===== src/rtl/spi_responder_pkg.sv =====
// ============================================================================
// Module  : spi_responder_pkg
// Brief   : Shared state encoding, idle byte and IO addresses for the SPI responder
// Revision: 1.0
// ============================================================================
`default_nettype none

package spi_responder_pkg;

  typedef enum logic [1:0] {
    ST_IDLE    = 2'd0,
    ST_ACTIVE  = 2'd1,
    ST_WAIT_CS = 2'd2
  } state_t;

  localparam logic [7:0] C_IDLE_BYTE = 8'hFF;

  // J1 IO map: SPI responder registers sit next to the UART
  localparam logic [15:0] adr_uart0     = 16'h1000;
  localparam logic [15:0] adr_spis_data = 16'h1010;
  localparam logic [15:0] adr_spis_stat = 16'h1020;

endpackage

`default_nettype wire


===== src/rtl/spi_responder_pin_sync.sv =====
// ============================================================================
// Module  : spi_pin_sync
// Brief   : Multi-flop pin synchroniser with registered rise/fall pulses
// Revision: 1.0
// ============================================================================
`default_nettype none

module spi_pin_sync #(
  parameter int SYNC_STAGES = 3
) (
  input  logic clk,
  input  logic reset,
  input  logic i_pin,
  output logic o_sync,
  output logic o_rise,
  output logic o_fall
);

  logic [SYNC_STAGES-1:0] r_chain;
  logic                   r_prev;

  // Chain resets low so a released cs_n shows up as a rise after reset
  always_ff @(posedge clk) begin
    if (reset) begin
      r_chain <= '0;
      r_prev  <= 1'b0;
    end else begin
      r_chain <= {r_chain[SYNC_STAGES-2:0], i_pin};
      r_prev  <= r_chain[SYNC_STAGES-1];
    end
  end

  assign o_sync = r_chain[SYNC_STAGES-1];
  assign o_rise = r_chain[SYNC_STAGES-1] & ~r_prev;
  assign o_fall = ~r_chain[SYNC_STAGES-1] & r_prev;

endmodule

`default_nettype wire


===== src/rtl/spi_responder.sv =====
// ============================================================================
// Module  : spi_responder
// Brief   : SPI mode-0 target for the J1 IO bus, MSB first, 8-bit frames
// Revision: 1.0
// ============================================================================
`default_nettype none

module spi_responder
  import spi_responder_pkg::*;
#(
  parameter int         SYNC_STAGES = 3,
  parameter logic [7:0] IDLE_BYTE   = C_IDLE_BYTE
) (
  input  logic       clk,
  input  logic       reset,
  input  logic       spi_sck,
  input  logic       spi_cs_n,
  input  logic       spi_mosi,
  output logic       spi_miso,
  output logic       spi_miso_oe,
  input  logic       wr,
  input  logic [7:0] tx_data,
  input  logic       rd,
  output logic [7:0] rx_data,
  output logic       rx_valid,
  output logic       tx_ready,
  output logic       overrun,
  output logic       busy
);

  logic w_sck_sync, w_sck_rise, w_sck_fall;
  logic w_cs_sync, w_cs_rise, w_cs_fall;
  logic w_unused_sync;

  spi_pin_sync #(.SYNC_STAGES(SYNC_STAGES)) u_sck_sync (
    .clk    (clk),
    .reset  (reset),
    .i_pin  (spi_sck),
    .o_sync (w_sck_sync),
    .o_rise (w_sck_rise),
    .o_fall (w_sck_fall)
  );

  spi_pin_sync #(.SYNC_STAGES(SYNC_STAGES)) u_cs_sync (
    .clk    (clk),
    .reset  (reset),
    .i_pin  (spi_cs_n),
    .o_sync (w_cs_sync),
    .o_rise (w_cs_rise),
    .o_fall (w_cs_fall)
  );

  assign w_unused_sync = w_sck_sync ^ w_cs_sync;

  // MOSI needs the level only; same depth keeps it aligned with the sck edges
  logic [SYNC_STAGES-1:0] r_mosi_chain;
  logic                   w_mosi_sync;

  always_ff @(posedge clk) begin
    if (reset) r_mosi_chain <= '0;
    else       r_mosi_chain <= {r_mosi_chain[SYNC_STAGES-2:0], spi_mosi};
  end

  assign w_mosi_sync = r_mosi_chain[SYNC_STAGES-1];

  state_t     r_state, w_state_nxt;
  logic       w_load, w_shift, w_bit, w_abort;
  logic [2:0] r_bit_cnt;
  logic [6:0] r_rx_shift;
  logic [7:0] r_tx_shift;
  logic [7:0] r_tx_hold;
  logic       r_tx_ready;
  logic [7:0] r_rx_data;
  logic       r_rx_valid;
  logic       r_overrun;
  logic       r_reload_pend;
  logic [7:0] w_rx_byte;

  always_ff @(posedge clk) begin
    if (reset) r_state <= ST_WAIT_CS;
    else       r_state <= w_state_nxt;
  end

  always_comb begin
    w_state_nxt = r_state;
    w_load      = 1'b0;
    w_shift     = 1'b0;
    w_bit       = 1'b0;
    w_abort     = 1'b0;
    case (r_state)
      ST_IDLE: begin
        if (w_cs_fall) begin
          w_state_nxt = ST_ACTIVE;
          w_load      = 1'b1;
        end
      end
      ST_ACTIVE: begin
        if (w_cs_rise) begin
          w_state_nxt = ST_IDLE;
          w_abort     = 1'b1;
        end else begin
          w_bit = w_sck_rise;
          if (w_sck_fall) begin
            w_load  = r_reload_pend;
            w_shift = ~r_reload_pend;
          end
        end
      end
      ST_WAIT_CS: begin
        if (w_cs_rise) w_state_nxt = ST_IDLE;
      end
      default: w_state_nxt = ST_IDLE;
    endcase
  end

  assign w_rx_byte = {r_rx_shift, w_mosi_sync};

  // Later assignments deliberately win: wr over the load's tx_ready set,
  // byte completion over rd's rx_valid clear
  always_ff @(posedge clk) begin
    if (reset) begin
      r_bit_cnt     <= 3'd0;
      r_rx_shift    <= 7'd0;
      r_tx_shift    <= IDLE_BYTE;
      r_tx_hold     <= 8'd0;
      r_tx_ready    <= 1'b1;
      r_rx_data     <= 8'd0;
      r_rx_valid    <= 1'b0;
      r_overrun     <= 1'b0;
      r_reload_pend <= 1'b0;
    end else begin
      if (rd) begin
        r_rx_valid <= 1'b0;
        r_overrun  <= 1'b0;
      end
      if (w_load) begin
        r_tx_shift    <= r_tx_ready ? IDLE_BYTE : r_tx_hold;
        r_tx_ready    <= 1'b1;
        r_reload_pend <= 1'b0;
      end else if (w_shift) begin
        r_tx_shift <= {r_tx_shift[6:0], 1'b0};
      end
      if (wr) begin
        r_tx_hold  <= tx_data;
        r_tx_ready <= 1'b0;
      end
      if (w_abort) begin
        r_bit_cnt     <= 3'd0;
        r_reload_pend <= 1'b0;
      end
      if (w_bit) begin
        r_rx_shift <= w_rx_byte[6:0];
        r_bit_cnt  <= r_bit_cnt + 3'd1;
        if (r_bit_cnt == 3'd7) begin
          r_reload_pend <= 1'b1;
          if (!r_rx_valid || rd) begin
            r_rx_data  <= w_rx_byte;
            r_rx_valid <= 1'b1;
          end else begin
            r_overrun <= 1'b1;
          end
        end
      end
    end
  end

  assign busy        = (r_state == ST_ACTIVE);
  assign spi_miso_oe = busy;
  assign spi_miso    = busy & r_tx_shift[7];
  assign rx_data     = r_rx_data;
  assign rx_valid    = r_rx_valid;
  assign tx_ready    = r_tx_ready;
  assign overrun     = r_overrun;

endmodule

`default_nettype wire


===== config.mk =====
export PLATFORM = asap7
export DESIGN_NAME = spi_responder
export DESIGN_NICKNAME = d
export VERILOG_FILES = /design/src/rtl/spi_responder_pkg.sv /design/src/rtl/spi_responder_pin_sync.sv /design/src/rtl/spi_responder.sv
export SDC_FILE = /design/constraint.sdc
export NUM_CORES = 1
export LEC_CHECK = 0
export ABC_AREA = 1
export BUFFER_PORTS_ARGS = -buffer_cell BUFx2_ASAP7_75t_R
export CAP_MARGIN = 10
export CORE_MARGIN = 2.5
export CORE_UTILIZATION = 29
export CORNER = TC
export DETAILED_ROUTE_END_ITERATION = 6
export HOLD_SLACK_MARGIN = 8.0
export SYNTH_ARGS = -nofsm -noshare
export SYNTH_HDL_FRONTEND = slang
export SYNTH_SLANG_ARGS = --single-unit

===== constraint.sdc =====
# times in ps, capacitances in fF
create_clock -name clk -period 320 [get_ports clk]
set_clock_uncertainty 15 [all_clocks]
set_input_delay 16 -clock clk [delete_from_list [all_inputs] [get_ports clk]]
set_output_delay 16 -clock clk [all_outputs]
set_load 10 [all_outputs]

== After elaboration in Yosys (flattened, before gate mapping) ==
Cells that the tools add are included.
Word-level totals
  register bits: 51
  output and inout port bits: 14
  word-level logic and storage cells: 73
Operators by class
  add/sub/neg operators: 1
  equality and inequality tests: 5
  multiplexer cells: 33
  bitwise gates (word level): 10
  reductions and logical operators: 9
Operators with widths (count)
  1-bit two-way mux: 24
  8-bit two-way mux: 3
  3-bit two-way mux: 2
  2-bit nonzero test: 3
  1-bit bitwise AND: 5
  1-bit inverter: 5
  2-bit two-way mux: 2
  2-bit by 1-bit inequality test with 1-bit output, second input constant: 2
  2-bit case mux with 2 select lines: 1
  3-bit by 1-bit adder with 3-bit output, second input constant: 1
  3-bit equality test, second input constant: 1
  3-bit AND reduction: 1
  2-bit by 1-bit equality test with 1-bit output, second input constant: 1
  2-bit equality test, second input constant: 1
  2-bit zero test: 1
  1-bit case mux with 2 select lines: 1
  2-bit AND reduction: 1
  2-bit OR reduction: 1
  1-bit zero test: 1
  1-bit logical OR: 1

== Depth between registers and ports, before layout ==
Gate-level depths: netlist of the first run.
  depth in word-level cells: 9
  gate-level depth with buffers: 8

== Cells and area by module ==
Synthesis of the first run repeated with hierarchy kept, for this count alone.
Unflattened totals
  cells, all modules: 253
  area total of the unflattened synthesis: 34.409 µm²
Modules (own cells, without submodules)
  spi_responder: instances 1, cells an instance 227, area an instance 30.560 µm², seq. area each 12.539 µm²
  spi_pin_sync: instances 2, cells an instance 13, area an instance 1.925 µm², seq. area each 1.166 µm²

== Worst setup path before layout of the first run ==
No wires, ideal clock.
  kind: flip-flop to flip-flop
  start: register r_state[1]
  end: register r_rx_shift[3]
  library setup time: 17.7 ps
  arrival time: 249.1 ps
  data required time: 287.3 ps
  slack: 38.2 ps
  cell stages (with the launch flop): 8
  path buffers: 1
  clock period less this slack: 281.8 ps
  cells stage by stage: DFFHQNx1 INVx1 NOR2x2 NAND2x2 NOR2x2 BUFx3 AOI21x1 OA21x2
On the way
  cells in the longest elaborated chain, start to end: 2
Ends and longest elaborated chain
  from (decl): RTL line spi_responder.sv:66  | state_t r_state, w_state_nxt;
  from (signal assigned): RTL line spi_responder.sv:81  | else r_state <= w_state_nxt;
  2-bit by 1-bit equality test with 1-bit output
  net busy: RTL line spi_responder.sv:28  | output logic busy
  1-bit two-way mux: RTL line spi_responder.sv:90  | case (r_state)
  to (signal assigned): RTL line spi_responder.sv:152  | r_rx_shift <= w_rx_byte[6:0];
  to (decl): RTL line spi_responder.sv:69  | logic [6:0] r_rx_shift;
The timed path passes the listed nets, and every way through them passes these cells.
A chain may end at the register's enable or synchronous reset.

== Worst setup path after layout of the first run ==
  start: register r_state[0]
  end: register r_tx_ready (netlist: tx_ready)
On the way
  cells in the longest elaborated chain, start to end: 3
  elaborated cells between the ends (all ways): 4
Ends and longest elaborated chain
  2-bit by 1-bit equality test with 1-bit output / 2-bit zero test (equally long branches): RTL line spi_responder.sv:90
  1-bit case mux with 2 select lines *: RTL line spi_responder.sv:90
  2-bit nonzero test (no source line) *
  to (signal assigned): RTL line spi_responder.sv:126  | r_tx_ready <= 1'b1;
  to (signal assigned): RTL line spi_responder.sv:138  | r_tx_ready <= 1'b1;
  to (signal assigned): RTL line spi_responder.sv:145  | r_tx_ready <= 1'b0;
  to (decl): RTL line spi_responder.sv:72  | logic r_tx_ready;
Mark *: on every way between the ends. The rest lies on a longest branch, timed or not.

==> metrics.txt, run 1 <==
status=finished clean; Max Cap Viol=0; R2R Path Start=r_state[0]; PwrDens=approximately 8500 nW/um^2; Initial DRC Count=37; DRC Markers=0; cell family with most CP delay=buffers and inverters; IO buf count=28; R2R depth=9; Post-CTS Resized=0; DR vias=2135; CP Capture Type=register; Core Box Area=between 100 and 150 um^2; Root Buffer=BUFx4; vias per std cell=5.28; syn nets=~270; Worst Path Buf+Inv=4; CTS Sinks=51; startpoint type of the worst setup path=register; worst path cell trace=INVx4 -> NAND2x2 -> NOR2x2 -> AOI21x1 -> BUFx3 -> AO21x1 -> BUFx2 -> NAND2x1 -> BUFx2; CP max stage cell=DFFHQNx1; most frequent cells in the layout=BUFx2 (70), DFFHQNx1 (51), INVx1 (41), AOI21x1 (28); dpl hpwl=390 um; IO Count=29; most frequent CP cell=BUFx2; multi-input logic area=roughly 16 um^2; Slew headroom=0.516; Die ar.=about 250 um^2; RR Endpoint=tx_ready; Die H=around 16 um; period utilization=0.908; Seq cells post-synth=51; Overall Global Routing Usage=0.0283; first-pass GRT wire length=a little over 900 um; fill count=564; Final #Nets=340; WHS Endpoint=rx_data[3]; FMAX=between 3000 and 4000 MHz; Clk pin slew, worst setup/hold paths=slightly above 30 ps; tightest hold margin=between 4 and 5 ps; RSZ-0062 raised after global routing=false; Total Wirelength=547 um; sequential area share after synthesis=0.440; Initial DRT Pass Iterations=4; worst hold path class=input pin to register; layout cell share with drive strength beyond 1=0.390; commonest non-fill, non-tap cell in the layout=BUFx2; pin count of the biggest net entering global routing=35; Worst Hold Depth=3; Netlist cell types=23; Mean Syn Cell Area=approximately 0.13 um^2; DRT antenna net count=0; Worst path max stage delay=roughly 78 ps; min Tclk post-route=roughly 290 ps; Worst Tran Pin Value=roughly 160 ps; FF-to-FF setup slack=slightly below 30 ps; clk buf depth=2; critical path data arrival time=between 300 and 400 ps; critical setup path kind=register to register; TritonCTS clock tree=built; Final Power=between 0.0003 and 0.0004 W; Initial Utilization=0.299; Critical Path RT=357 ps; FP Rows=39; Reg area=14.9 um^2; count of final setup violators=0; Area growth syn-to-layout=24.3%; Peak VDD IR=roughly 2.7 mV; leakage power=37.2 nW; endpoints failing hold=0; Min-Delay Startpoint=reset; vias in the first global route=between 2000 and 2500; Synth Cell Area=~34 um^2; Routed wire per std cell=roughly 1.4 um; Final TNS setup=0 ps; number of synthesis warnings=1; Max H-tree Level=2; DIE WIDTH=15.8 um; Worst-Skew Late Latency=~60 ps; Slew Viols, Final=0; CTS buffer count=5; Synth Instances=253; routability cong.=around 0.52; n_diodes=0; CP Max Fanout=16; grt ovf=0
-- registers in the layout (all words and copies together) (netlist names), 2 cells and up --
signal and flops:
r_tx_hold 8, r_tx_shift 8, rx_data 8, r_rx_shift 7, r_bit_cnt 3, r_mosi_chain 3
u_cs_sync.r_chain 3, u_sck_sync.r_chain 3, r_state 2
-- power by group --
part / total (W) / leakage [nW] / internal, W / switching (W)
Combinational: 0.0000296 / 24.4 / 0.0000159 / 0.0000138
Sequential: 0.000195 / 11.2 / 0.000191 / 0.00000391
Clock: 0.000131 / 1.58 / 0.0000672 / 0.0000639
Total: 0.000355 / 37.2 / 0.000274 / 0.0000816
-- per-layer routing --
metal	wire, um	up-vias	GRT usage
M7	0	-	0
M6	0	0	0
M5	7	0	0.00627
M4	53	14	0.0175
M3	244	55	0.0520
M2	242	1122	0.0628
M1	-	944	-
-- Yosys cell counts --
cell type / number / share of area
NAND2x1: 23 / 0.059
NAND2x2: 2 / 0.0086
AOI21x1: 28 / 0.097
BUFx2: 7 / 0.015
AO21x1: 4 / 0.010
NAND3x1: 10 / 0.047
OR3x1: 1 / 0.0026
OR2x2: 1 / 0.0026
AND3x1: 2 / 0.0052
BUFx3: 2 / 0.0052
NOR2x1: 16 / 0.041
OAI21x1: 23 / 0.079
DFFHQNx1: 51 / 0.44
BUFx6f: 1 / 0.0043
AND2x2: 14 / 0.036
INVx6: 1 / 0.0034
OA21x2: 12 / 0.036
NOR3x2: 1 / 0.0086
NOR2x2: 3 / 0.013
INVx4: 1 / 0.0026
INVx2: 1 / 0.0017
OA211x2: 8 / 0.028
INVx1: 41 / 0.053
-- cells by family (layout without fill, tap and decap cells) --
family | after synthesis | in the layout | share of synthesized area
AOI/OAI and AO/OA | 75 | 75 | 0.250
buffers and inverters | 54 | 127 | 0.0853
DFF | 51 | 51 | 0.440
and+or+nand+nor | 73 | 73 | 0.225
-- worst max path at each step --
stage	cells past startpoint	slack, ps	endpoint	startpoint
after floorplan	7	38	r_rx_shift[3]	r_state[1]
after global placement	7	58	r_tx_shift[0]	r_state[0]
after detailed placement	8	55	r_tx_shift[3]	r_state[0]
after CTS	9	31	tx_ready	r_state[0]
after global routing	9	18	tx_ready	r_state[0]
final	9	29	tx_ready	r_state[0]
-- metrics by stage --
stage / utilization / setup WS [ps] / cell area [um^2] / instances
detailed placement: 0.334 / 55.0 / 37.8 / 354
floorplan: - / 38.2 / 33.8 / 253
global placement: 0.334 / 58.3 / 37.8 / 354
CTS: 0.371 / 31.2 / 42.0 / 404
global route: 0.371 / 17.6 / 42.0 / 404
finish: 0.371 / 29.4 / 42.0 / 404
-- worst register-to-register path, delay by kind of cell, from the launching register on --
kind                   cells  stage delay [ps]
AO/OA/AOI/OAI              2               48
flip-flops                 1               78
buffers and inverters      4               95
AND/OR/NAND/NOR            3               49
-- area by class of cell --
class | instances | area share
Clock buffer | 7 | 0.0253
Clock inverter | 1 | 0.00243
Inverter | 44 | 0.0489
Multi-Input combinational cell | 148 | 0.382
Sequential cell | 51 | 0.354
Tap cell | 78 | 0.0541
Timing Repair Buffer | 75 | 0.133
-- timing repair --
item / in CTS / in global routing
hold buffers: 42 / 0
setup buffers: 0 / 0
endpoints found under the setup margin: 0 / 0
endpoints found under the hold margin: 22 / 0
(Power assumes the default switching activity.)
==> run 2: changes to the inputs <==
==> constraint.sdc (replaced) <==
# times in ps, capacitances in fF
create_clock -name clk -period 360 [get_ports clk]
set_clock_uncertainty 15 [all_clocks]
set_input_delay 18 -clock clk [delete_from_list [all_inputs] [get_ports clk]]
set_output_delay 18 -clock clk [all_outputs]
set_load 10 [all_outputs]
==> run 2 against run 1 <==
  * Final cell count decreased by 1.2%
  * Register-to-register slack improved by 25 ps
  * Sequential share of layout area grew 0.35 points
  * First-iteration DRC count grew 19%
  * Worst setup slack better by 25 ps
==> metrics.txt, run 2 (synthesis results as in run 1) <==
fill count=536; CTS buffer count=5; Die H=around 16 um; PwrDens=roughly 7700 nW/um^2; Initial DRT Pass Iterations=2; Reg power frac=0.542; Clk pwr share=0.377; sw frac=0.215; count of final setup violators=0; internal power=0.000251 W; startpoint type of the worst setup path=register; DRT antenna net count=0; Max Cap Viol=0; most frequent cells in the layout=BUFx2 (69), DFFHQNx1 (51), INVx1 (41), AOI21x1 (28); Worst-Skew Late Latency=58 ps; M3 routed WL=238 um; wl on M2=~240 um; vias per std cell=~5.2; Initial DRC Count=44; Die ar.=between 200 and 250 um^2; RSZ-0062 raised after global routing=false; critical setup path kind=register to register; critical path data arrival time=337 ps; IO buf count=28; routability cong.=between 0.5 and 0.6; Slew Viols, Final=0; first-pass GRT wire length=roughly 900 um; clk buf depth=2; R2R depth=8; dpl hpwl=382 um; Root Buffer=BUFx4; DRC Markers=0; IO Count=29; # Post-CTS Setup Buffers=0; M4 WL post-DR=between 40 and 50 um; Reg area=14.9 um^2; worst hold path class=input pin to register; endpoints failing hold=0; status=finished clean; Critical Path RT=392 ps; Routed wire per std cell=1.35 um; grt ovf=0; Clk pin slew, worst setup/hold paths=~27 ps; CP Max Fanout=16; Net Switching=between 0.00006 and 0.00007 W; Total Wirelength=roughly 540 um; n_diodes=0; Max H-tree Level=2; Area growth syn-to-layout=23.1%; DR vias=about 2100; TritonCTS clock tree=built; Core Box Area=between 100 and 150 um^2; Worst Hold Depth=3; commonest non-fill, non-tap cell in the layout=BUFx2; layout cell share with drive strength beyond 1=0.380; Final TNS setup=0 ps; DIE WIDTH=approximately 16 um; period utilization=0.848; CTS Sinks=51; Initial Utilization=0.299; Slew headroom=0.526; Final Power=about 0.00032 W; vias in the first global route=between 2000 and 2500; FMAX=3270 MHz; Worst Tran Pin Value=about 150 ps; Peak VDD IR=about 3.4 mV; combinational cell fraction of total power=0.081; CP Capture Type=register; min Tclk post-route=roughly 310 ps; pin count of the biggest net entering global routing=35; FP Rows=39; leakage power=between 30 and 40 nW; Final #Nets=approximately 340; multi-input logic area=16.1 um^2; tightest hold margin=just under 8 ps; Overall Global Routing Usage=0.0275
-- run 2: cell types whose count changed in the layout (fill, tap and decap cells not counted) --
cell	previous run	this run
BUFx4f	1	0
BUFx2	70	69
BUFx10	0	1
INVx5	1	0
BUFx6f	1	0
BUFx3	4	2
-- run 2: path summary, 6_finish.rpt --
path / startpoint / endpoint / slack, ps
min: reset / rx_data[0] / 8
max reg2reg: r_state[0] / tx_ready / 55
max: r_state[0] / tx_ready / 55
min reg2reg: r_mosi_chain[0] / r_mosi_chain[1] / 29
-- run 2: power groups by stage --
stage / sequential (W) / combinational (W) / clock (W)
floorplan: 0.000179 / 0.0000157 / 0
global placement: 0.000180 / 0.0000183 / 0
detailed placement: 0.000180 / 0.0000183 / 0
CTS: 0.000173 / 0.0000259 / 0.000122
global route: 0.000173 / 0.0000275 / 0.000128
finish: 0.000173 / 0.0000259 / 0.000120
-- run 2: cell type report --
cell class                 instances  share of cell area
inverter                          44              0.0494
timing repair buffer              70               0.123
clock buffer                       8              0.0294
multi-input combinational        148               0.386
sequential                        51               0.357
tap                               78              0.0546
-- run 2: critical path, stage by stage (launching register included) --
cell and delay (ps):
DFFHQNx1 77, INVx4 17, NAND2x2 16, NOR2x2 22, AOI21x1 53, AO21x1 39
BUFx2 20, NAND2x1 9, BUFx2 23
-- run 2: through the flow --
step	cells	setup slack (ps)	util	cell area (um^2)
after floorplan	253	78.2	-	33.8
after global placement	351	82.4	0.331	37.5
after detailed placement	351	78.2	0.331	37.5
after CTS	399	54.2	0.368	41.6
after global routing	399	44.5	0.368	41.6
final	399	54.6	0.368	41.6
-- run 2: repair_timing --
action                                 CTS  global route
endpoints found under the hold margin   22             0
hold buffers                            40             0
gates resized for setup                  0             0
-- run 2: layer usage --
metal,track usage,up-vias,part of all wire
M2,0.0615,1093,0.45
M1,-,934,-
M3,0.0498,47,0.44
M6,0,0,0
M7,0,-,0
M4,0.0172,12,0.088
M5,0.00627,0,0.013
==> run 3: changes to the inputs <==
--- a/config.mk
+++ b/config.mk
@@ -5,7 +5,7 @@
 export SDC_FILE = /design/constraint.sdc
 export NUM_CORES = 1
 export LEC_CHECK = 0
-export ABC_AREA = 1
+export ABC_AREA = 0
 export BUFFER_PORTS_ARGS = -buffer_cell BUFx2_ASAP7_75t_R
 export CAP_MARGIN = 10
 export CORE_MARGIN = 2.5
==> constraint.sdc (replaced) <==
# times in ps, capacitances in fF
create_clock -name clk -period 248 [get_ports clk]
set_clock_uncertainty 15 [all_clocks]
set_input_delay 12.4 -clock clk [delete_from_list [all_inputs] [get_ports clk]]
set_output_delay 12.4 -clock clk [all_outputs]
set_load 10 [all_outputs]
==> run 3 against run 2 <==
  * The flow now finishes with violations (negative setup slack)
  * Clock-buffer cell count shrank 2
  * Sequential power grew 45%
  * Worst hold slack gained 4.7 ps
  * Final cell count grew 5.0%
  * Largest cell class is now sequential cells
  * Highest routed layer unchanged
==> metrics.txt, run 3 <==
Mean Syn Cell Area=~0.14 um^2; Root Buffer=BUFx2; IO buf count=28; Total Wirelength=a little under 600 um; M4 WL post-DR=~36 um; Overall Global Routing Usage=0.0296; Seq cells post-synth=about 50; CTS Sinks=51; Peak VDD IR=3.55 mV; leakage power=~46 nW; min Tclk post-route=approximately 270 ps; CP Max Fanout=8; Initial Utilization=0.298; grt ovf=0; Area growth syn-to-layout=37.7%; Critical Path RT=about 280 ps; DR vias=about 2300; TritonCTS clock tree=built; RR Endpoint=r_tx_shift[5]; Max H-tree Level=2; Synth Cell Area=roughly 32 um^2; critical setup path kind=register to register; period utilization=1.09; Slew Viols, Final=0; startpoint type of the worst setup path=register; Slew headroom=0.587; FP Rows=38; Core Box Area=around 110 um^2; IO Count=29; most frequent cells in the layout=BUFx2 (81), DFFHQNx1 (50), INVx1 (36), OA211x2 (27), BUFx3 (27); R2R Path Start=r_state[0]; routability cong.=between 0.5 and 0.6; Final #Nets=between 300 and 400; Reg power frac=0.594; CP Capture Type=register; cell with the most instances after synthesis=DFFHQNx1; count of final setup violators=21; internal power=0.000314 W; Die ar.=between 200 and 250 um^2; Critical Path Start=r_state[0]; worst hold path class=input pin to register; DRC Markers=0; CTS buffer count=5; Worst-Skew Late Latency=around 61 ps; combinational cell fraction of total power=0.100; vias in the first global route=2132; Synth top area share=0.467; pin count of the biggest net entering global routing=21; Worst Hold Depth=5; Initial DRT Pass Iterations=4; commonest non-fill, non-tap cell in the layout=BUFx2; dpl ws=-24.1 ps; sequential area share after synthesis=0.467; Setup crit end=r_tx_shift[5]; syn nets=249; Die H=between 15 and 20 um; vias per std cell=5.54; Max Cap Viol=0; Non-Filler Instances=roughly 420; Placed Instances=~350; largest cells by area after synthesis=DFFHQNx1 (47%), OA211x2 (9.9%), NAND2x1 (6.6%); layout cell share with drive strength beyond 1=0.545; DRT antenna net count=0; Routed wire per std cell=~1.4 um; R2R depth=6; n_diodes=0; sw frac=0.255; Clk pwr share=0.307; dpl hpwl=around 400 um; Clk pin slew, worst setup/hold paths=just over 50 ps; clk buf depth=2; Netlist cell types=29; top cells by count, synth=DFFHQNx1 (51), INVx1 (38), OA211x2 (27); RSZ-0062 raised after global routing=true; failing checks=negative setup slack; wl on M2=261 um; dominant cell type by area after synthesis=DFFHQNx1; critical path data arrival time=a little over 300 ps; M3 routed WL=~270 um; Initial DRC Count=95; Worst Setup Slack, final=-22.7 ps; first-pass GRT wire length=about 950 um; DIE WIDTH=between 15 and 20 um; Worst Tran Pin Value=132 ps; number of synthesis warnings=1; Synth Instances=about 230; status=finished, violations left; FMAX=3690 MHz; Net Switching=0.000107 W; endpoints failing hold=0; Post-synth ARST share=0; FF-to-FF setup slack=-23 ps; PwrDens=~9600 nW/um^2; Post-synth top flop=DFFHQNx1
-- run 3: what timing repair did --
action                                 4_1_cts  5_1_grt
pin swaps                                    6        9
resized for setup                           17        6
endpoints found under the hold margin       51        0
hold buffers                                51        0
cloned                                       1        1
setup buffers                                5        7
setup endpoints to repair                   31       33
-- run 3: layer usage --
metal / part of all wire / track usage
M5: 0.040 / 0.0126
M2: 0.44 / 0.0656
M6: 0 / 0
M3: 0.46 / 0.0553
M4: 0.061 / 0.0113
M7: 0 / 0
-- run 3: final cells by class --
cell class / instances / area, um^2
clock buffer: 6 / 0.569
clock inverter: 2 / 0.233
fill: 512 / 63.1
inverter: 40 / 1.82
multi-input combinational: 132 / 14.6
sequential: 51 / 14.9
tap: 76 / 2.22
timing repair buffer: 112 / 9.56
-- run 3: through the flow --
stage	util	total power, W	cell area (um^2)	TNS [ps]	hold WS, ps
finish	0.410	0.000421	43.9	-285	12.6
global route	0.410	0.000433	43.9	-504	9.06
CTS	0.398	0.000422	42.6	-308	9.91
detailed placement	0.345	0.000287	36.8	-238	20.3
global placement	0.345	0.000287	36.8	-196	20.3
floorplan	-	0.000279	32.1	-238	3.45
-- run 3: critical path: stages, from the launching register on --
cell      delay, ps
DFFHQNx1         67
BUFx3            23
AND2x4           18
AO33x2           33
OA21x2           43
OA21x2           31
AO221x2          27
-- run 3: worst min-delay path by stage --
stage	startpoint	endpoint	slack [ps]
floorplan	spi_mosi	r_mosi_chain[0]	3
global placement	spi_sck	u_sck_sync.r_chain[0]	20
detailed placement	spi_mosi	r_mosi_chain[0]	20
CTS	spi_sck	u_sck_sync.r_chain[0]	10
global route	spi_cs_n	u_cs_sync.r_chain[0]	9
finish	reset	u_cs_sync.r_prev	13
-- run 3: cell families (layout without fill, tap and decap cells) --
| kind of cell | Yosys count | in the layout | synth area share |
|---|---|---|---|
| AO/OA/AOI/OAI | 65 | 67 | 0.237 |
| AND/OR/NAND/NOR | 65 | 65 | 0.200 |
| flip-flops | 51 | 51 | 0.467 |
| buffers and inverters | 53 | 160 | 0.0970 |
-- run 3: power by group through the flow --
stage               clock network [W]   logic, W  registers [W]
global placement                    0  0.0000253       0.000262
detailed placement                  0  0.0000254       0.000262
CTS                          0.000132  0.0000394       0.000251
finish                       0.000129  0.0000419       0.000250
floorplan                           0  0.0000183       0.000261
global route                 0.000138  0.0000442       0.000250
